Note: the PDK is modified. The flow below ran on IHP SG13G2 with a modified .lib file, in which the cells' delays, pin capacitances and power were randomly rescaled. The results are therefore not those of the original IHP SG13G2. The other PDK files (.lef, .gds, wire RC) are unchanged.

$ cat config.mk
export PLATFORM = ihp-sg13g2
export DESIGN_NAME = axi_burst_addr_gen_flat
export DESIGN_NICKNAME = d
export VERILOG_FILES = /design/src/rtl/axi_burst_addr_gen_if.sv /design/src/rtl/axi_burst_addr_gen.sv /design/src/flat_wrapper.sv
export SDC_FILE = /design/constraint.sdc
export NUM_CORES = 1
export LEC_CHECK = 0
export BUFFER_PORTS_ARGS = -buffer_cell sg13g2_buf_2
export CORE_MARGIN = 22
export CORE_UTILIZATION = 50
export DETAILED_ROUTE_END_ITERATION = 12
export GPL_TIMING_DRIVEN = 0
export HOLD_SLACK_MARGIN = 0.02
export LIB_FILES = /design/modified/sg13g2_stdcell_typ_1p20V_25C.lib
export PLACE_DENSITY = 0.74
export REMOVE_ABC_BUFFERS = 1
export SLEW_MARGIN = 0
export SYNTH_ARGS = -nofsm -noshare
export SYNTH_HDL_FRONTEND = slang
export SYNTH_SLANG_ARGS = --single-unit
export TNS_END_PERCENT = 20
$ cat constraint.sdc
create_clock -name clk -period 3.1 [get_ports clk]
set_clock_uncertainty 0.05 [all_clocks]
set_input_delay 0.62 -clock clk [delete_from_list [all_inputs] [get_ports clk]]
set_output_delay 0.62 -clock clk [all_outputs]
set_load 0.005 [all_outputs]
$ cat src/rtl/axi_burst_addr_gen_if.sv
// ----------------------------------------------------------------------------
// axi_burst_addr_gen_if
// Command and beat-descriptor bundle for the AXI burst address generator.
//   cmd_*  : one AR/AW-style command per cmd_valid/cmd_ready handshake
//   beat_* : one beat descriptor per beat_valid/beat_ready handshake
// Modports:
//   master : the side that issues commands and consumes beats (L2 FSM / sequencer)
//   slave  : the generator itself
// ----------------------------------------------------------------------------
interface axi_burst_addr_gen_if #(
    parameter int ADDR_WIDTH = 32,
    parameter int DATA_WIDTH = 32,
    parameter int LEN_WIDTH  = 8
);
    localparam int STRB_WIDTH = DATA_WIDTH / 8;

    logic                  cmd_valid;
    logic                  cmd_ready;
    logic [ADDR_WIDTH-1:0] cmd_addr;
    logic [LEN_WIDTH-1:0]  cmd_len;
    logic [2:0]            cmd_size;
    logic [1:0]            cmd_burst;

    logic                  beat_valid;
    logic                  beat_ready;
    logic [ADDR_WIDTH-1:0] beat_addr;
    logic [STRB_WIDTH-1:0] beat_strb;
    logic [LEN_WIDTH-1:0]  beat_idx;
    logic                  beat_last;
    logic                  beat_err;

    modport master (
        output cmd_valid, cmd_addr, cmd_len, cmd_size, cmd_burst, beat_ready,
        input  cmd_ready, beat_valid, beat_addr, beat_strb, beat_idx, beat_last, beat_err
    );

    modport slave (
        input  cmd_valid, cmd_addr, cmd_len, cmd_size, cmd_burst, beat_ready,
        output cmd_ready, beat_valid, beat_addr, beat_strb, beat_idx, beat_last, beat_err
    );
endinterface

$ cat src/rtl/axi_burst_addr_gen.sv
// ----------------------------------------------------------------------------
// axi_burst_addr_gen
// AXI4 burst address generator. Latches one command (addr, len, size, burst)
// and then emits len+1 beat descriptors (address, byte strobe, index, last,
// error) under downstream backpressure. Supports FIXED, INCR and WRAP bursts,
// narrow and unaligned transfers, and flags illegal commands on beat_err while
// still emitting every beat so the consumer can drain the transaction.
// Ports:
//   clk   : clock, rising edge
//   rst_n : asynchronous active-low reset
//   bus   : axi_burst_addr_gen_if.slave (cmd_* in, beat_* out)
// ----------------------------------------------------------------------------
module axi_burst_addr_gen #(
    parameter int ADDR_WIDTH = 32,
    parameter int DATA_WIDTH = 32,
    parameter int LEN_WIDTH  = 8
) (
    input  logic                  clk,
    input  logic                  rst_n,
    axi_burst_addr_gen_if.slave   bus
);
    localparam int STRB_WIDTH = DATA_WIDTH / 8;
    localparam int SIZE_MAX   = $clog2(STRB_WIDTH);

    localparam logic [1:0] BURST_FIXED = 2'b00;
    localparam logic [1:0] BURST_INCR  = 2'b01;
    localparam logic [1:0] BURST_WRAP  = 2'b10;
    localparam logic [1:0] BURST_RSVD  = 2'b11;

    typedef enum logic {IDLE, BURST} state_t;

    state_t state, next_state;

    // Latched command (already sanitised) and registered beat outputs
    logic [LEN_WIDTH-1:0]  len_q;
    logic [2:0]            size_q;
    logic [1:0]            burst_q;
    logic [ADDR_WIDTH-1:0] wrap_lo_q;
    logic [ADDR_WIDTH-1:0] wrap_hi_q;
    logic [ADDR_WIDTH-1:0] addr_q;
    logic [STRB_WIDTH-1:0] strb_q;
    logic [LEN_WIDTH-1:0]  idx_q;
    logic                  last_q;
    logic                  err_q;

    logic beat_valid_int;
    logic cmd_ready_int;
    logic cmd_fire;
    logic beat_fire;

    // Command decode
    logic [2:0]            cmd_size_eff;
    logic [1:0]            cmd_burst_eff;
    logic [ADDR_WIDTH-1:0] cmd_aligned;
    logic [ADDR_WIDTH-1:0] cmd_ws;
    logic [ADDR_WIDTH-1:0] cmd_wrap_lo;
    logic [ADDR_WIDTH-1:0] cmd_incr_last;
    logic [ADDR_WIDTH-1:0] cmd_start;
    logic                  wrap_len_ok;
    logic                  cmd_err;

    logic [ADDR_WIDTH-1:0] next_addr;

    // Clears the low 'sz' address bits
    function automatic logic [ADDR_WIDTH-1:0] align_mask(input logic [2:0] sz);
        align_mask = ~((ADDR_WIDTH'(1) << sz) - ADDR_WIDTH'(1));
    endfunction

    // Active lanes run from the start byte up to the end of the aligned beat
    function automatic logic [STRB_WIDTH-1:0] calc_strb(input logic [ADDR_WIDTH-1:0] a,
                                                        input logic [2:0]            sz);
        logic [ADDR_WIDTH-1:0] al;
        int lo;
        int hi;
        al = a & align_mask(sz);
        lo = int'(a & ADDR_WIDTH'(STRB_WIDTH - 1));
        hi = int'(al & ADDR_WIDTH'(STRB_WIDTH - 1)) + (1 << int'(sz)) - 1;
        for (int i = 0; i < STRB_WIDTH; i++) begin
            calc_strb[i] = (i >= lo) && (i <= hi);
        end
    endfunction

    // Sanitise the incoming command and work out whether it is legal.
    // An oversize beat is clamped to the bus width, a reserved burst type runs
    // as FIXED, and a WRAP with an illegal length runs as INCR because it has
    // no power-of-two wrap window to stay inside.
    always_comb begin
        cmd_size_eff  = (int'(bus.cmd_size) > SIZE_MAX) ? 3'(SIZE_MAX) : bus.cmd_size;
        cmd_aligned   = bus.cmd_addr & align_mask(cmd_size_eff);
        cmd_ws        = (ADDR_WIDTH'(bus.cmd_len) + ADDR_WIDTH'(1)) << cmd_size_eff;
        cmd_wrap_lo   = cmd_aligned & ~(cmd_ws - ADDR_WIDTH'(1));
        cmd_incr_last = cmd_aligned + (ADDR_WIDTH'(bus.cmd_len) << cmd_size_eff);
        wrap_len_ok   = (bus.cmd_len == LEN_WIDTH'(1))  || (bus.cmd_len == LEN_WIDTH'(3)) ||
                        (bus.cmd_len == LEN_WIDTH'(7))  || (bus.cmd_len == LEN_WIDTH'(15));

        cmd_err = (int'(bus.cmd_size) > SIZE_MAX)
               || (bus.cmd_burst == BURST_RSVD)
               || ((bus.cmd_burst == BURST_WRAP) && !wrap_len_ok)
               || ((bus.cmd_burst == BURST_WRAP) && (cmd_aligned != bus.cmd_addr))
               || ((bus.cmd_burst == BURST_INCR) &&
                   (((cmd_incr_last ^ bus.cmd_addr) >> 12) != '0))
               || ((bus.cmd_burst == BURST_FIXED) && (bus.cmd_len > LEN_WIDTH'(15)));

        cmd_burst_eff = bus.cmd_burst;
        if (bus.cmd_burst == BURST_RSVD) begin
            cmd_burst_eff = BURST_FIXED;
        end else if ((bus.cmd_burst == BURST_WRAP) && !wrap_len_ok) begin
            cmd_burst_eff = BURST_INCR;
        end

        cmd_start = (cmd_burst_eff == BURST_WRAP) ? cmd_aligned : bus.cmd_addr;
    end

    // Address of the beat after the current one
    always_comb begin
        next_addr = addr_q;
        case (burst_q)
            BURST_INCR: next_addr = (addr_q & align_mask(size_q)) + (ADDR_WIDTH'(1) << size_q);
            BURST_WRAP: begin
                next_addr = addr_q + (ADDR_WIDTH'(1) << size_q);
                if (next_addr == wrap_hi_q) begin
                    next_addr = wrap_lo_q;
                end
            end
            default:    next_addr = addr_q;
        endcase
    end

    // State register
    always_ff @(posedge clk or negedge rst_n) begin
        if (!rst_n) begin
            state <= IDLE;
        end else begin
            state <= next_state;
        end
    end

    // Next-state logic: a last-beat handshake either ends the burst or, with a
    // simultaneous command, rolls straight into the next one
    always_comb begin
        next_state = state;
        case (state)
            IDLE:    if (cmd_fire) next_state = BURST;
            BURST:   if (beat_fire && last_q && !cmd_fire) next_state = IDLE;
            default: next_state = IDLE;
        endcase
    end

    // Handshake outputs; cmd_ready is held low while reset is asserted
    always_comb begin
        beat_valid_int = (state == BURST);
        cmd_ready_int  = rst_n && ((state == IDLE) ||
                                   (beat_valid_int && bus.beat_ready && last_q));
    end

    assign cmd_fire  = bus.cmd_valid && cmd_ready_int;
    assign beat_fire = beat_valid_int && bus.beat_ready;

    // Beat datapath: load on command acceptance, advance on beat handshake
    always_ff @(posedge clk or negedge rst_n) begin
        if (!rst_n) begin
            len_q     <= '0;
            size_q    <= '0;
            burst_q   <= BURST_FIXED;
            wrap_lo_q <= '0;
            wrap_hi_q <= '0;
            addr_q    <= '0;
            strb_q    <= '0;
            idx_q     <= '0;
            last_q    <= 1'b0;
            err_q     <= 1'b0;
        end else if (cmd_fire) begin
            len_q     <= bus.cmd_len;
            size_q    <= cmd_size_eff;
            burst_q   <= cmd_burst_eff;
            wrap_lo_q <= cmd_wrap_lo;
            wrap_hi_q <= cmd_wrap_lo + cmd_ws;
            addr_q    <= cmd_start;
            strb_q    <= calc_strb(cmd_start, cmd_size_eff);
            idx_q     <= '0;
            last_q    <= (bus.cmd_len == '0);
            err_q     <= cmd_err;
        end else if (beat_fire) begin
            if (last_q) begin
                last_q <= 1'b0;
            end else begin
                addr_q <= next_addr;
                strb_q <= calc_strb(next_addr, size_q);
                idx_q  <= idx_q + LEN_WIDTH'(1);
                last_q <= ((idx_q + LEN_WIDTH'(1)) == len_q);
            end
        end
    end

    assign bus.cmd_ready  = cmd_ready_int;
    assign bus.beat_valid = beat_valid_int;
    assign bus.beat_addr  = addr_q;
    assign bus.beat_strb  = strb_q;
    assign bus.beat_idx   = idx_q;
    assign bus.beat_last  = last_q;
    assign bus.beat_err   = err_q;

endmodule

$ cat src/flat_wrapper.sv
// flat-port wrapper written by rule: the top's interface ports become plain ports
module axi_burst_addr_gen_flat 
#(
    parameter int ADDR_WIDTH = 32,
    parameter int DATA_WIDTH = 32,
    parameter int LEN_WIDTH  = 8
)
  (clk, rst_n, bus_cmd_valid, bus_cmd_addr, bus_cmd_len, bus_cmd_size, bus_cmd_burst, bus_beat_ready, bus_cmd_ready, bus_beat_valid, bus_beat_addr, bus_beat_strb, bus_beat_idx, bus_beat_last, bus_beat_err);
  axi_burst_addr_gen_if #(.ADDR_WIDTH(ADDR_WIDTH), .DATA_WIDTH(DATA_WIDTH), .LEN_WIDTH(LEN_WIDTH)) bus_i ();
  input  logic clk;
  input  logic rst_n;
  input wire logic [$bits(bus_i.cmd_valid)-1:0] bus_cmd_valid;
  input wire logic [$bits(bus_i.cmd_addr)-1:0] bus_cmd_addr;
  input wire logic [$bits(bus_i.cmd_len)-1:0] bus_cmd_len;
  input wire logic [$bits(bus_i.cmd_size)-1:0] bus_cmd_size;
  input wire logic [$bits(bus_i.cmd_burst)-1:0] bus_cmd_burst;
  input wire logic [$bits(bus_i.beat_ready)-1:0] bus_beat_ready;
  output wire logic [$bits(bus_i.cmd_ready)-1:0] bus_cmd_ready;
  output wire logic [$bits(bus_i.beat_valid)-1:0] bus_beat_valid;
  output wire logic [$bits(bus_i.beat_addr)-1:0] bus_beat_addr;
  output wire logic [$bits(bus_i.beat_strb)-1:0] bus_beat_strb;
  output wire logic [$bits(bus_i.beat_idx)-1:0] bus_beat_idx;
  output wire logic [$bits(bus_i.beat_last)-1:0] bus_beat_last;
  output wire logic [$bits(bus_i.beat_err)-1:0] bus_beat_err;
  assign bus_i.cmd_valid = bus_cmd_valid;
  assign bus_i.cmd_addr = bus_cmd_addr;
  assign bus_i.cmd_len = bus_cmd_len;
  assign bus_i.cmd_size = bus_cmd_size;
  assign bus_i.cmd_burst = bus_cmd_burst;
  assign bus_i.beat_ready = bus_beat_ready;
  assign bus_cmd_ready = bus_i.cmd_ready;
  assign bus_beat_valid = bus_i.beat_valid;
  assign bus_beat_addr = bus_i.beat_addr;
  assign bus_beat_strb = bus_i.beat_strb;
  assign bus_beat_idx = bus_i.beat_idx;
  assign bus_beat_last = bus_i.beat_last;
  assign bus_beat_err = bus_i.beat_err;
  axi_burst_addr_gen #(.ADDR_WIDTH(ADDR_WIDTH), .DATA_WIDTH(DATA_WIDTH), .LEN_WIDTH(LEN_WIDTH)) u_core (.clk(clk), .rst_n(rst_n), .bus(bus_i));
endmodule
$ cat ihp-sg13g2_excerpts/config.mk
# Excerpt of ihp-sg13g2/config.mk
# The design's config.mk overrides what is set with ?=.
export DONT_USE_CELLS += \
sg13g2_lgcp_1 \
sg13g2_sighold \
sg13g2_slgcp_1 \
sg13g2_dfrbp_2
export IO_PLACER_V ?= Metal2
export IO_PLACER_H ?= Metal3
export MIN_ROUTING_LAYER    ?= Metal2
export MAX_ROUTING_LAYER    ?= Metal5
$ cat ihp-sg13g2_excerpts/tech.lef
# Excerpt of ihp-sg13g2/lef/sg13g2_tech.lef
LAYER Metal1
  TYPE ROUTING ;
  DIRECTION HORIZONTAL ;
  PITCH 0.42 ;
  WIDTH 0.16 ;
END Metal1
LAYER Metal2
  TYPE ROUTING ;
  DIRECTION VERTICAL ;
  PITCH 0.48 ;
  WIDTH 0.20 ;
END Metal2
LAYER Metal3
  TYPE ROUTING ;
  DIRECTION HORIZONTAL ;
  PITCH 0.42 ;
  WIDTH 0.20 ;
END Metal3
LAYER Metal4
  TYPE ROUTING ;
  DIRECTION VERTICAL ;
  PITCH 0.48 ;
  WIDTH 0.20 ;
END Metal4
LAYER Metal5
  TYPE ROUTING ;
  DIRECTION HORIZONTAL ;
  PITCH 0.42 ;
  WIDTH 0.20 ;
END Metal5
# Excerpt of ihp-sg13g2/lef/sg13g2_stdcell.lef
SITE CoreSite
  CLASS CORE ;
  SIZE 0.48 BY 3.78 ;
END CoreSite
$ cat ihp-sg13g2_excerpts/setRC.tcl
# Excerpt of ihp-sg13g2/setRC.tcl
# kohm/um and pF/um, for estimates until the routed wires are extracted.
set_layer_rc -layer Metal2 -resistance 2.53519E-03 -capacitance 1.69121E-04
set_layer_rc -layer Metal3 -resistance 1.54329E-03 -capacitance 1.82832E-04
set_layer_rc -layer Metal4 -resistance 6.31424E-04 -capacitance 1.66454E-04
set_layer_rc -layer Metal5 -resistance 6.84051E-04 -capacitance 8.57431E-05
set_wire_rc -signal -resistance 2.07259E-03 -capacitance 1.73072E-04
set_wire_rc -clock -resistance 2.48603E-03 -capacitance 1.44812E-04
$ cat ihp-sg13g2_excerpts/modified/cells.lib
/* Modified .lib (not the original IHP SG13G2 values) */
/* An excerpt, not the whole library; the values are the modified ones that the flow read. It holds,
   for a selection of cell families, the type with the most total area after synthesis (run 1). It
   also covers part of the worst setup path after layout (run 1). Delay tables are given for some
   arcs of that path, cut to the rows and columns near its slews and loads. Of an arc's conditions,
   only those that set its delay on the path are kept. The other tables are samples, cut to their
   first index points. Everything else is left out. */
/* /design/modified/sg13g2_stdcell_typ_1p20V_25C.lib (modified) */
library (sg13g2_stdcell_typ_1p20V_25C) {
  delay_model : table_lookup;
  capacitive_load_unit (1,pf);
  leakage_power_unit : "1pW";
  time_unit : "1ns";
  voltage_unit : "1V";
  nom_voltage : 1.2;
  power_lut_template (POWER_7x7ds1) {
    variable_1 : input_transition_time;
    variable_2 : total_output_net_capacitance;
  }
  lu_table_template (TIMING_DELAY_7x7ds1) {
    variable_1 : input_net_transition;
    variable_2 : total_output_net_capacitance;
  }
  power_lut_template (passive_POWER_7x1ds1) {
    variable_1 : input_transition_time;
  }
  cell (sg13g2_a21o_1) {
    area : 12.7008;
    pin (X) {
      direction : "output";
      function : "((A1*A2)+B1)";
      max_capacitance : 0.3;
      timing () {
        related_pin : "A1";
        timing_sense : positive_unate;
        timing_type : combinational;
        when : "!B1";
        cell_fall (TIMING_DELAY_7x7ds1) {
          index_1 ("0.174, 0.3294");
          index_2 ("0.001, 0.0234");
          values ( \
            "0.093722, 0.137333", \
            "0.113028, 0.159053" \
          );
        }
      }
    }
    pin (A1) {
      direction : "input";
      capacitance : 0.00345133;
    }
    pin (A2) {
      direction : "input";
      capacitance : 0.00356532;
    }
    pin (B1) {
      direction : "input";
      capacitance : 0.00334217;
    }
  }
  cell (sg13g2_a21oi_1) {
    area : 9.072;
    cell_leakage_power : 101.885;
    pin (Y) {
      direction : "output";
      function : "!((A1*A2)+B1)";
      max_capacitance : 0.3;
    }
    pin (A1) {
      direction : "input";
      capacitance : 0.00382768;
    }
    pin (A2) {
      direction : "input";
      capacitance : 0.00387285;
    }
    pin (B1) {
      direction : "input";
      capacitance : 0.00365543;
    }
  }
  cell (sg13g2_and2_1) {
    area : 9.072;
    cell_leakage_power : 170.636;
    pin (X) {
      direction : "output";
      function : "(A*B)";
      max_capacitance : 0.3;
    }
    pin (A) {
      direction : "input";
      capacitance : 0.00259341;
    }
    pin (B) {
      direction : "input";
      capacitance : 0.00258684;
    }
  }
  cell (sg13g2_and4_1) {
    area : 14.5152;
    pin (X) {
      direction : "output";
      function : "(A*B*C*D)";
      max_capacitance : 0.3;
      timing () {
        related_pin : "A";
        timing_sense : positive_unate;
        timing_type : combinational;
        cell_rise (TIMING_DELAY_7x7ds1) {
          index_1 ("0.0186, 0.0966");
          index_2 ("0.001, 0.0234");
          values ( \
            "0.0921642, 0.159286", \
            "0.116527, 0.184205" \
          );
        }
      }
    }
    pin (A) {
      direction : "input";
      capacitance : 0.00241717;
    }
    pin (B) {
      direction : "input";
      capacitance : 0.00254571;
    }
    pin (C) {
      direction : "input";
      capacitance : 0.00254101;
    }
    pin (D) {
      direction : "input";
      capacitance : 0.00254913;
    }
  }
  cell (sg13g2_buf_1) {
    area : 7.2576;
    cell_leakage_power : 175.404;
    pin (X) {
      direction : "output";
      function : "A";
      max_capacitance : 0.3;
      timing () {
        related_pin : "A";
        timing_sense : positive_unate;
        timing_type : combinational;
        cell_rise (TIMING_DELAY_7x7ds1) {
          index_1 ("0.0186, 0.0966, 0.174, 0.3294");
          index_2 ("0.0234, 0.039");
          values ( \
            "0.0818736, 0.112813", \
            "0.105952, 0.136941", \
            "0.121253, 0.152184", \
            "0.14392, 0.174792" \
          );
        }
      }
    }
    pin (A) {
      direction : "input";
      capacitance : 0.00196915;
    }
  }
  cell (sg13g2_dfrbpq_1) {
    area : 48.9888;
    cell_leakage_power : 459.464;
    pin (Q) {
      direction : "output";
      function : "IQ";
      max_capacitance : 0.3;
      timing () {
        related_pin : "CLK";
        timing_sense : non_unate;
        timing_type : rising_edge;
        cell_rise (TIMING_DELAY_7x7ds1) {
          index_1 ("0.0186, 0.0966, 0.174");
          index_2 ("0.001, 0.0234");
          values ( \
            "0.123486, 0.175029", \
            "0.153168, 0.205165", \
            "0.173446, 0.225348" \
          );
        }
      }
    }
    pin (CLK) {
      direction : "input";
      capacitance : 0.00252041;
      internal_power () {
        rise_power (passive_POWER_7x1ds1) {
          index_1 ("0.0186, 0.0966");
          values ( \
            "0.0122619, 0.0118332" \
          );
        }
      }
    }
    pin (D) {
      direction : "input";
      capacitance : 0.00129185;
    }
    pin (RESET_B) {
      direction : "input";
      capacitance : 0.00462886;
    }
    ff (IQ,IQN) {
      clear : "RESET_B'";
      clocked_on : "CLK";
      next_state : "D";
    }
  }
  cell (sg13g2_inv_1) {
    area : 5.4432;
    cell_leakage_power : 112.146;
    pin (Y) {
      direction : "output";
      function : "!(A)";
      max_capacitance : 0.3;
      timing () {
        related_pin : "A";
        timing_sense : negative_unate;
        timing_type : combinational;
        cell_rise (TIMING_DELAY_7x7ds1) {
          index_1 ("0.0186, 0.0966, 0.174");
          index_2 ("0.001, 0.0234");
          values ( \
            "0.0131614, 0.054334", \
            "0.0254934, 0.0815226", \
            "0.031654, 0.103059" \
          );
        }
      }
    }
    pin (A) {
      direction : "input";
      capacitance : 0.00240866;
    }
  }
  cell (sg13g2_mux2_1) {
    area : 18.144;
    cell_leakage_power : 268.51;
    pin (X) {
      direction : "output";
      function : "(!S*A0)+(S*A1)";
      max_capacitance : 0.3;
      timing () {
        related_pin : "S";
        timing_sense : positive_unate;
        timing_type : combinational;
        when : "(!A0 * A1)";
        cell_rise (TIMING_DELAY_7x7ds1) {
          index_1 ("0.0186, 0.0966, 0.174");
          index_2 ("0.001, 0.0234");
          values ( \
            "0.0493324, 0.0915927", \
            "0.0691825, 0.111803", \
            "0.0833962, 0.126692" \
          );
        }
      }
    }
    pin (A0) {
      direction : "input";
      capacitance : 0.00314202;
    }
    pin (A1) {
      direction : "input";
      capacitance : 0.00325961;
    }
    pin (S) {
      direction : "input";
      capacitance : 0.00570685;
    }
  }
  cell (sg13g2_nand2_1) {
    area : 7.2576;
    cell_leakage_power : 123.493;
    pin (Y) {
      direction : "output";
      function : "!(A*B)";
      max_capacitance : 0.3;
      internal_power () {
        related_pin : "B";
        rise_power (POWER_7x7ds1) {
          index_1 ("0.0186, 0.0966, 0.174");
          index_2 ("0.001, 0.0234, 0.039");
          values ( \
            "0.00159206, 0.00171248, 0.00169234", \
            "0.00146756, 0.00160138, 0.00160562", \
            "0.00156251, 0.00155105, 0.00158133" \
          );
        }
      }
    }
    pin (A) {
      direction : "input";
      capacitance : 0.00242418;
    }
    pin (B) {
      direction : "input";
      capacitance : 0.00250162;
    }
  }
  cell (sg13g2_nand3_1) {
    area : 9.072;
    pin (Y) {
      direction : "output";
      function : "!(A*B*C)";
      max_capacitance : 0.3;
      timing () {
        related_pin : "C";
        timing_sense : negative_unate;
        timing_type : combinational;
        cell_fall (TIMING_DELAY_7x7ds1) {
          index_1 ("0.0186, 0.0966, 0.174");
          index_2 ("0.0234, 0.039");
          values ( \
            "0.159786, 0.236918", \
            "0.185723, 0.263269", \
            "0.207652, 0.286219" \
          );
        }
      }
    }
    pin (A) {
      direction : "input";
      capacitance : 0.00241901;
    }
    pin (B) {
      direction : "input";
      capacitance : 0.00252797;
    }
    pin (C) {
      direction : "input";
      capacitance : 0.0025025;
    }
  }
  cell (sg13g2_nor2_1) {
    area : 7.2576;
    cell_leakage_power : 124.385;
    pin (Y) {
      direction : "output";
      function : "!(A+B)";
      max_capacitance : 0.3;
      timing () {
        related_pin : "A";
        timing_sense : negative_unate;
        timing_type : combinational;
        cell_rise (TIMING_DELAY_7x7ds1) {
          index_1 ("0.0186, 0.0966");
          index_2 ("0.001, 0.0234");
          values ( \
            "0.0318804, 0.131417", \
            "0.0498641, 0.15507" \
          );
        }
      }
    }
    pin (A) {
      direction : "input";
      capacitance : 0.0026758;
    }
    pin (B) {
      direction : "input";
      capacitance : 0.00256877;
    }
  }
  cell (sg13g2_o21ai_1) {
    area : 9.072;
    cell_leakage_power : 113.976;
    pin (Y) {
      direction : "output";
      function : "!((A1+A2)*B1)";
      max_capacitance : 0.3;
      timing () {
        related_pin : "A1";
        timing_sense : negative_unate;
        timing_type : combinational;
        cell_rise (TIMING_DELAY_7x7ds1) {
          index_1 ("0.0186, 0.0966, 0.174, 0.3294");
          index_2 ("0.001, 0.0234, 0.039");
          values ( \
            "0.070852, 0.237045, 0.350843", \
            "0.101069, 0.271394, 0.385492", \
            "0.120717, 0.300791, 0.415307", \
            "0.148591, 0.354592, 0.473916" \
          );
        }
      }
      internal_power () {
        related_pin : "B1";
        rise_power (POWER_7x7ds1) {
          index_1 ("0.0186, 0.0966, 0.174");
          index_2 ("0.001, 0.0234, 0.039");
          values ( \
            "0.00101842, 0.00132726, 0.00132267", \
            "0.000926194, 0.00118532, 0.00120876", \
            "0.00101536, 0.00109833, 0.00118033" \
          );
        }
      }
    }
    pin (A1) {
      direction : "input";
      capacitance : 0.00276467;
    }
    pin (A2) {
      direction : "input";
      capacitance : 0.00273929;
    }
    pin (B1) {
      direction : "input";
      capacitance : 0.0026319;
    }
  }
  cell (sg13g2_or2_1) {
    area : 9.072;
    cell_leakage_power : 206.811;
    pin (X) {
      direction : "output";
      function : "(A+B)";
      max_capacitance : 0.3;
      timing () {
        related_pin : "B";
        timing_sense : positive_unate;
        timing_type : combinational;
        cell_rise (TIMING_DELAY_7x7ds1) {
          index_1 ("0.0186, 0.0966");
          index_2 ("0.001, 0.0234, 0.039");
          values ( \
            "0.033402, 0.0754022, 0.10313", \
            "0.0552733, 0.0977197, 0.125542" \
          );
        }
      }
    }
    pin (A) {
      direction : "input";
      capacitance : 0.00266625;
    }
    pin (B) {
      direction : "input";
      capacitance : 0.00248089;
    }
  }
  cell (sg13g2_xnor2_1) {
    area : 14.5152;
    cell_leakage_power : 200.61;
    pin (Y) {
      direction : "output";
      function : "!(A^B)";
      max_capacitance : 0.3;
      timing () {
        related_pin : "A";
        timing_sense : non_unate;
        timing_type : combinational;
        cell_rise (TIMING_DELAY_7x7ds1) {
          index_1 ("0.0186, 0.0966");
          index_2 ("0.001, 0.0234");
          values ( \
            "0.0348135, 0.119306", \
            "0.0524402, 0.139893" \
          );
        }
      }
    }
    pin (A) {
      direction : "input";
      capacitance : 0.00511583;
    }
    pin (B) {
      direction : "input";
      capacitance : 0.00463036;
    }
  }
}
The following results are with the modified .lib, not the original.
Use of the excerpt's cells after synthesis (run 1)
instances and area
  cell              number  area (um2)
  dfrbpq_1          123     6025.6
  o21ai_1           144     1306.4
  nand2_1           125     907.2
  buf_1             114     827.4
  a21oi_1           78      707.6
  nand3_1           76      689.5
  mux2_1            36      653.2
  nor2_1            90      653.2
  xnor2_1           43      624.2
  a21o_1            46      584.2
  and2_1            50      453.6
  inv_1             68      370.1
  and4_1            10      145.2
  or2_1             14      127.0
  other types (17)  319     3632.8
  total             1336    17707.1

Slew, load and delay along the final worst setup path (run 1)
Extracted parasitics: loads include the wires, and delays are computed at the effective capacitance, not at the whole load.

launch
  path type = input to register
  arrival at the input port = 0.6200 ns

arc by arc
  cell     arc      edges         input wire delay (ns)  slew at the input (ns)  fanout  load (pF)  arc delay (ns)  output arrival (ns)
  buf_2    A to X   fall to fall  0.0001                 0.0002                  3       0.0148     0.0503          0.6704
  nor2_1   A to Y   fall to rise  0.0002                 0.0243                  1       0.0060     0.0557          0.7262
  buf_1    A to X   rise to rise  0.0001                 0.0500                  5       0.0346     0.1134          0.8397
  buf_1    A to X   rise to rise  0.0009                 0.1040                  8       0.0352     0.1306          0.9712
  buf_1    A to X   rise to rise  0.0003                 0.1057                  8       0.0378     0.1359          1.1074
  buf_1    A to X   rise to rise  0.0003                 0.1132                  8       0.0371     0.1360          1.2437
  mux2_1   S to X   rise to rise  0.0002                 0.1112                  3       0.0130     0.0947          1.3387
  or2_1    B to X   rise to rise  0.0002                 0.0413                  3       0.0111     0.0588          1.3976
  and4_1   A to X   rise to rise  0.0001                 0.0348                  1       0.0035     0.1046          1.5023
  nand3_1  C to Y   rise to fall  0.0000                 0.0326                  5       0.0239     0.1666          1.6690
  o21ai_1  A1 to Y  fall to rise  0.0004                 0.1768                  4       0.0212     0.2837          1.9532
  o21ai_1  A2 to Y  rise to fall  0.0005                 0.2576                  4       0.0236     0.2370          2.1906
  a21o_1   A1 to X  fall to fall  0.0003                 0.1774                  1       0.0079     0.1075          2.2984
  buf_1    A to X   fall to fall  0.0001                 0.0277                  8       0.0502     0.1208          2.4193
  buf_1    A to X   fall to fall  0.0002                 0.1136                  8       0.0388     0.1284          2.5480
  o21ai_1  A1 to Y  fall to rise  0.0003                 0.0891                  1       0.0059     0.1350          2.6833
  nand3_1  B to Y   rise to fall  0.0000                 0.1057                  1       0.0043     0.0854          2.7687

at the end point
  data arrival time = 2.7687 ns
  data required time = 3.1823 ns
  slack = 0.4136 ns

The following results are with the modified .lib, not the original.
==> flow_metrics.env, run 1 <==
export IMPL_worstSetupPathType="input port to register"
export IMPL_antenna_left=0
export IMPL_post_cts_resized=0
export IMPL_wire_per_inst_um=30.2
export IMPL_die_w_um=232
export IMPL_syn_inst=1336
export IMPL_diodes=0
export IMPL_p_per_area_mw_per_mm2=416
export IMPL_core_area_mm2=0.0348
export IMPL_slew_viol_final=0
export IMPL_gp_congestion=0.502
export IMPL_cts_tree="built"
export IMPL_irDropWorstVdd_mv=8.53
export IMPL_die_h_um=232
export IMPL_synth_common_cells="o21ai_1, nand2_1, dfrbpq_1, buf_1, nor2_1"
export IMPL_grt_first_pass_wirelength_um=69700
export IMPL_clk_latency_ns=0.24
export IMPL_cp_required_ns=3.18
export IMPL_std_cell_rows=49
export IMPL_drt_pass1_iter_count=5
export IMPL_die_area_mm2=0.0539
export IMPL_via_count=10300
export IMPL_htreeDepth=5
export IMPL_gr_usage_all_layers=0.110
export IMPL_routed_wl_um=44900
export IMPL_dpl_hpwl_um=34800
export IMPL_hold_violations=0
export IMPL_yosysMostFrequentCell="o21ai_1"
export IMPL_synth_cell_type_count=31
export IMPL_cts_root_buf="buf_8"
export IMPL_nFillCells=2003
export IMPL_ys_flop_type="dfrbpq_1"
export IMPL_max_clock_freq_mhz=372
export IMPL_detail_route_vias_per_cell=6.94
export IMPL_io_pins=97
export IMPL_crit_end="u_core.wrap_hi_q[14]$_DFFE_PN0P_"
export IMPL_grt_setup_unrepaired="no"
export IMPL_rr_worst_depth=14
export IMPL_clock_sinks=123
export IMPL_drive_above_1_share=0.101
export IMPL_synth_seq_area_share=0.340
export IMPL_crit_reg2reg_launch="u_core.size_q[1]$_DFFE_PN0P_"
export IMPL_cap_viol_max_count=0
export IMPL_synthToLayoutAreaGrowth_pct=12.7
export IMPL_grt_antenna_before_repair=0
export IMPL_cp_start_kind="input port"
export IMPL_synth_area_leaders="dfrbpq_1, o21ai_1, nand2_1"
export IMPL_arrival_ns=2.77
export IMPL_ys_seq_elements=123
export IMPL_tns_ns=0
export IMPL_synth_largest_area_cell="dfrbpq_1"
export IMPL_cts_setup_buffers=0
export IMPL_hp_class="register to register"
export IMPL_port_buffers=96
export IMPL_layout_nets=1530
export IMPL_timing_rr_end="u_core.bus.beat_addr[22]$_DFFE_PN0P_"
export IMPL_numCtsBuffers=49
export IMPL_grt_max_degree=17
export IMPL_p_leak_uw=1.00
export IMPL_grt_pass1_vias=10000
export IMPL_regArea_mm2=0.00603
export IMPL_worstSetupEndpointType="register"
export IMPL_critPathMaxFanout=8
export IMPL_grt_overflow=0
export IMPL_final_util=0.574
export IMPL_drc=0
export IMPL_drt_initial_drc_count=674
export IMPL_crit_start="bus_cmd_size[2]"
export IMPL_tightest_slew_ns=0.641
export IMPL_n_tap_cell=0
export IMPL_drv_fanout=1
export IMPL_r2r_slack_ns=0.45
export IMPL_setup_viol=0
export IMPL_stdcell_count=1484
export IMPL_path_clk_slew_ns=0.02
export IMPL_hold_buffers=0
export IMPL_syn_avg_cell_area_um2=13.3
export IMPL_violations="fanout limit"
export IMPL_finalCriticalPeriod_ns=2.69
export IMPL_cts_buffer_depth=3
export IMPL_netlist_area_leader_share=0.340
export IMPL_placed_cells=1430
export IMPL_status="finished with violations"
export IMPL_syn_area_mm2=0.0177
export IMPL_initial_core_util=0.509
export IMPL_ys_warn_count=1
export IMPL_relSlewSlack=0.744
export IMPL_hold_ws_ns=0.177
export IMPL_multi_input_area_mm2=0.0101
export IMPL_fin_crit_sh=0.867
==> cell type report <==
cell class              count  share of cell area
flip-flops and latches    123               0.302
clock buffers              49              0.0754
clock inverters             5             0.00136
multi-input cells        1000               0.507
inverters                  68              0.0185
repair buffers            239              0.0956
==> cells in the final DEF, fill, tap and decap left out <==
| cell | instances |
|---|---|
| and4_1 | 10 |
| dfrbpq_1 | 123 |
| nand2_1 | 125 |
| nor4_1 | 16 |
| buf_2 | 96 |
| or2_1 | 14 |
| a21o_1 | 46 |
| buf_16 | 16 |
| a21oi_1 | 78 |
| a22oi_1 | 39 |
| nor2b_1 | 20 |
| nor3_1 | 44 |
| buf_1 | 143 |
| nor2_1 | 90 |
| or3_1 | 9 |
| and3_1 | 15 |
| xor2_1 | 19 |
| buf_8 | 33 |
| mux2_1 | 36 |
| nor4_2 | 3 |
| nand3_1 | 76 |
| inv_1 | 73 |
| o21ai_1 | 144 |
| nand3b_1 | 14 |
| xnor2_1 | 43 |
| or4_1 | 8 |
| a221oi_1 | 28 |
| a21oi_2 | 2 |
| and2_1 | 50 |
| nand4_1 | 41 |
| nand2b_1 | 30 |
==> registers in the layout, indices dropped and copies added (netlist names) <==
name / flops
u_core.bus.beat_addr: 32
u_core.wrap_hi_q: 32
u_core.wrap_lo_q: 32
u_core.bus.beat_idx: 8
u_core.len_q: 8
u_core.bus.beat_strb: 4
u_core.burst_q: 2
u_core.size_q: 2
u_core.bus.beat_err: 1
u_core.bus.beat_last: 1
u_core.bus.beat_valid: 1
==> routing by layer <==
| layer | global-route usage | up-vias | wire (um) |
|---|---|---|---|
| Metal1 | - | 5038 | - |
| Metal4 | 0.00527 | 5 | 2920 |
| Metal2 | 0.277 | 4803 | 22000 |
| Metal3 | 0.169 | 460 | 19900 |
| Metal5 | 0 | - | 46 |
==> logic make-up (layout without fill, tap and decap cells) <==
kind of cell    after synthesis  count (layout)  synth area share
simple gates                565             565             0.289
flops                       123             123             0.340
compound gates              337             337             0.195
xor+xnor                     62              62            0.0508
buf+inv                     213             361            0.0880
mux                          36              36            0.0369
==> worst min path at each step <==
stage / cells past startpoint / from / end / slack [ns]
after floorplan: 2 / u_core.wrap_lo_q[7]$_DFFE_PN0P_ / u_core.wrap_lo_q[7]$_DFFE_PN0P_ / 0.16
after global placement: 2 / u_core.bus.beat_strb[1]$_DFFE_PN0P_ / u_core.bus.beat_strb[1]$_DFFE_PN0P_ / 0.16
after detailed placement: 1 / u_core.wrap_lo_q[20]$_DFFE_PN0P_ / u_core.wrap_lo_q[20]$_DFFE_PN0P_ / 0.17
after CTS: 1 / u_core.wrap_lo_q[20]$_DFFE_PN0P_ / u_core.wrap_lo_q[20]$_DFFE_PN0P_ / 0.18
after global routing: 1 / u_core.wrap_lo_q[20]$_DFFE_PN0P_ / u_core.wrap_lo_q[20]$_DFFE_PN0P_ / 0.18
final: 1 / u_core.wrap_lo_q[20]$_DFFE_PN0P_ / u_core.wrap_lo_q[20]$_DFFE_PN0P_ / 0.18
==> per-stage QoR <==
step | setup slack [ns] | area [um^2] | power, uW
3_3_place_gp | -1.99 | 17400 | 5970
4_1_cts | 0.428 | 20000 | 8280
3_5_place_dp | 0.217 | 18400 | 6170
6_report | 0.414 | 20000 | 8310
2_1_floorplan | 0.259 | 16500 | 5170
5_1_grt | 0.197 | 20000 | 8730
==> critical path, stage by stage <==
cell and delay [ns]:
buf_2 0.05, nor2_1 0.06, buf_1 0.11, buf_1 0.13, buf_1 0.14, buf_1 0.14
mux2_1 0.09, or2_1 0.06, and4_1 0.10, nand3_1 0.17, o21ai_1 0.28, o21ai_1 0.24
a21o_1 0.11, buf_1 0.12, buf_1 0.13, o21ai_1 0.14, nand3_1 0.09
==> power breakdown <==
group | internal (uW) | total [uW] | switching, uW
Combinational | 918 | 2370 | 1450
Sequential | 3450 | 3840 | 388
Clock | 1510 | 2100 | 587
No activity file was read; power rests on OpenSTA's default activity.
==> inputs of run 2 (changes only) <==
PLACE_DENSITY = default   (was 0.74)
PLACE_DENSITY_LB_ADDON = 0.1   (was default)
The following results are with the modified .lib, not the original.
==> flow_metrics.env, run 2 (synthesis gave the netlist of run 1 again) <==
export IMPL_die_h_um=232
export IMPL_cpMostUsedCell="buf_1"
export IMPL_initial_core_util=0.509
export IMPL_detail_route_vias_per_cell=6.86
export IMPL_final_common_cell="buf_1"
export IMPL_hold_violations=0
export IMPL_arrival_ns=2.84
export IMPL_setup_viol=0
export IMPL_clk_latency_ns=0.25
export IMPL_routed_wl_um=45400
export IMPL_cts_tree="built"
export IMPL_highest_layer="Metal5"
export IMPL_p_per_area_mw_per_mm2=416
export IMPL_irDropWorstVdd_mv=30.9
export IMPL_worstPathCellList="buf_1 -> o21ai_1 -> a221oi_1 -> buf_1 -> buf_1 -> buf_1 -> buf_1 -> and3_1 -> mux2_1 -> or4_1 -> nor4_2 -> a21oi_1 -> buf_1 -> buf_1 -> and2_1 -> buf_1 -> a221oi_1 -> o21ai_1"
export IMPL_tightest_slew_ns=0.461
export IMPL_critPathMaxFanout=8
export IMPL_drt_pass1_iter_count=5
export IMPL_drive_above_1_share=0.101
export IMPL_grt_max_degree=17
export IMPL_layout_nets=1535
export IMPL_htreeDepth=5
export IMPL_grt_setup_unrepaired="no"
export IMPL_path_delay_family="buffers and inverters"
export IMPL_synthToLayoutAreaGrowth_pct=12.9
export IMPL_drt_initial_drc_count=674
export IMPL_grt_antenna_before_repair=0
export IMPL_die_area_mm2=0.0539
export IMPL_std_cell_rows=49
export IMPL_grt_first_pass_wirelength_um=69000
export IMPL_path_clk_slew_ns=0.02
export IMPL_cap_viol_max_count=0
export IMPL_finalCriticalPeriod_ns=2.76
export IMPL_diodes=0
export IMPL_fin_crit_sh=0.889
export IMPL_clock_sinks=123
export IMPL_core_area_mm2=0.0348
export IMPL_via_count=10200
export IMPL_wire_per_inst_um=30.5
export IMPL_cts_buffer_depth=3
export IMPL_dpl_hpwl_um=35200
export IMPL_drv_fanout=1
export IMPL_cp_num_buf_inv=8
export IMPL_grt_pass1_vias=10100
export IMPL_worstSetupEndpointType="register"
export IMPL_violations="fanout limit"
export IMPL_p_leak_uw=1.00
export IMPL_r2r_slack_ns=0.34
export IMPL_relSlewSlack=0.816
export IMPL_gr_usage_all_layers=0.110
export IMPL_tns_ns=0
export IMPL_cp_start_kind="register"
export IMPL_grt_overflow=0
export IMPL_routed_wl_metal4_um=2240
export IMPL_numCtsBuffers=49
export IMPL_io_pins=97
export IMPL_antenna_left=0
export IMPL_n_tap_cell=0
export IMPL_final_util=0.575
export IMPL_cts_root_buf="buf_8"
export IMPL_die_w_um=232
export IMPL_drc=0
export IMPL_worstSetupPathType="register to register"
export IMPL_hp_class="register to register"
export IMPL_cp_required_ns=3.19
export IMPL_cpMaxStageDelayCell="or4_1"
export IMPL_max_clock_freq_mhz=363
export IMPL_gp_congestion=0.513
export IMPL_status="finished with violations"
export IMPL_drt_metal2_wl_um=21200
export IMPL_port_buffers=96
export IMPL_dr_wl_metal3_um=21900
export IMPL_layout_common_cells="buf_1, o21ai_1, nand2_1"
export IMPL_post_cts_resized=0
export IMPL_slowest_delay_ns=0.18
export IMPL_slew_viol_final=0
==> run 2: metal layers <==
metal   up-vias  global-route usage
Metal1     5047                   -
Metal5        -                   0
Metal4        7             0.00227
Metal2     4779               0.256
Metal3      377               0.190
==> run 2: path summary, 6_finish.rpt <==
| path | end | depth (start not counted) | startpoint |
|---|---|---|---|
| setup / recovery | u_core.bus.beat_addr[16]$_DFFE_PN0P_ | 18 | u_core.size_q[1]$_DFFE_PN0P_ |
| hold / removal | u_core.bus.beat_strb[1]$_DFFE_PN0P_ | 2 | u_core.bus.beat_strb[1]$_DFFE_PN0P_ |
| setup reg to reg | u_core.bus.beat_addr[16]$_DFFE_PN0P_ | 18 | u_core.size_q[1]$_DFFE_PN0P_ |
| hold reg to reg | u_core.bus.beat_strb[1]$_DFFE_PN0P_ | 2 | u_core.bus.beat_strb[1]$_DFFE_PN0P_ |
| max in group asynchronous | u_core.bus.beat_addr[6]$_DFFE_PN0P_ | 5 | rst_n |
| min in group asynchronous | u_core.bus.beat_addr[8]$_DFFE_PN0P_ | 2 | rst_n |
==> run 2: cell type report <==
type | count | area, um^2
flip-flops and latches | 123 | 6030
inverters | 68 | 370
clock buffers | 49 | 1500
clock inverters | 5 | 27.2
multi-input cells | 1000 | 10100
repair buffers | 244 | 1950
fillers | 1994 | 14800
==> run 2: per-stage QoR <==
stage	cell area [um^2]	std cells	hold slack [ns]	setup WS [ns]	power, uW
floorplan	16500	1191	0.159	0.259	5170
global placement	17400	1287	0.159	-2.17	6010
detailed placement	18400	1430	0.163	0.163	6170
CTS	20000	1484	0.167	0.131	8290
global route	20000	1489	0.161	0.0389	8750
finish	20000	1489	0.166	0.343	8320
==> run 2: power breakdown <==
part	switching, uW	total, uW	internal [uW]
Clock	594	2100	1510
Combinational	1450	2370	920
Sequential	390	3840	3450
Total	2430	8320	5880
==> run 2: worst min-delay path, stage by stage (launching register included) <==
cell and delay, ns:
dfrbpq_1 0.13, inv_1 0.02, a221oi_1 0.04
==> run 2: repair_timing <==
action,CTS,global route
hold buffers,0,0
setup buffers,0,5
setup endpoints to repair,0,8
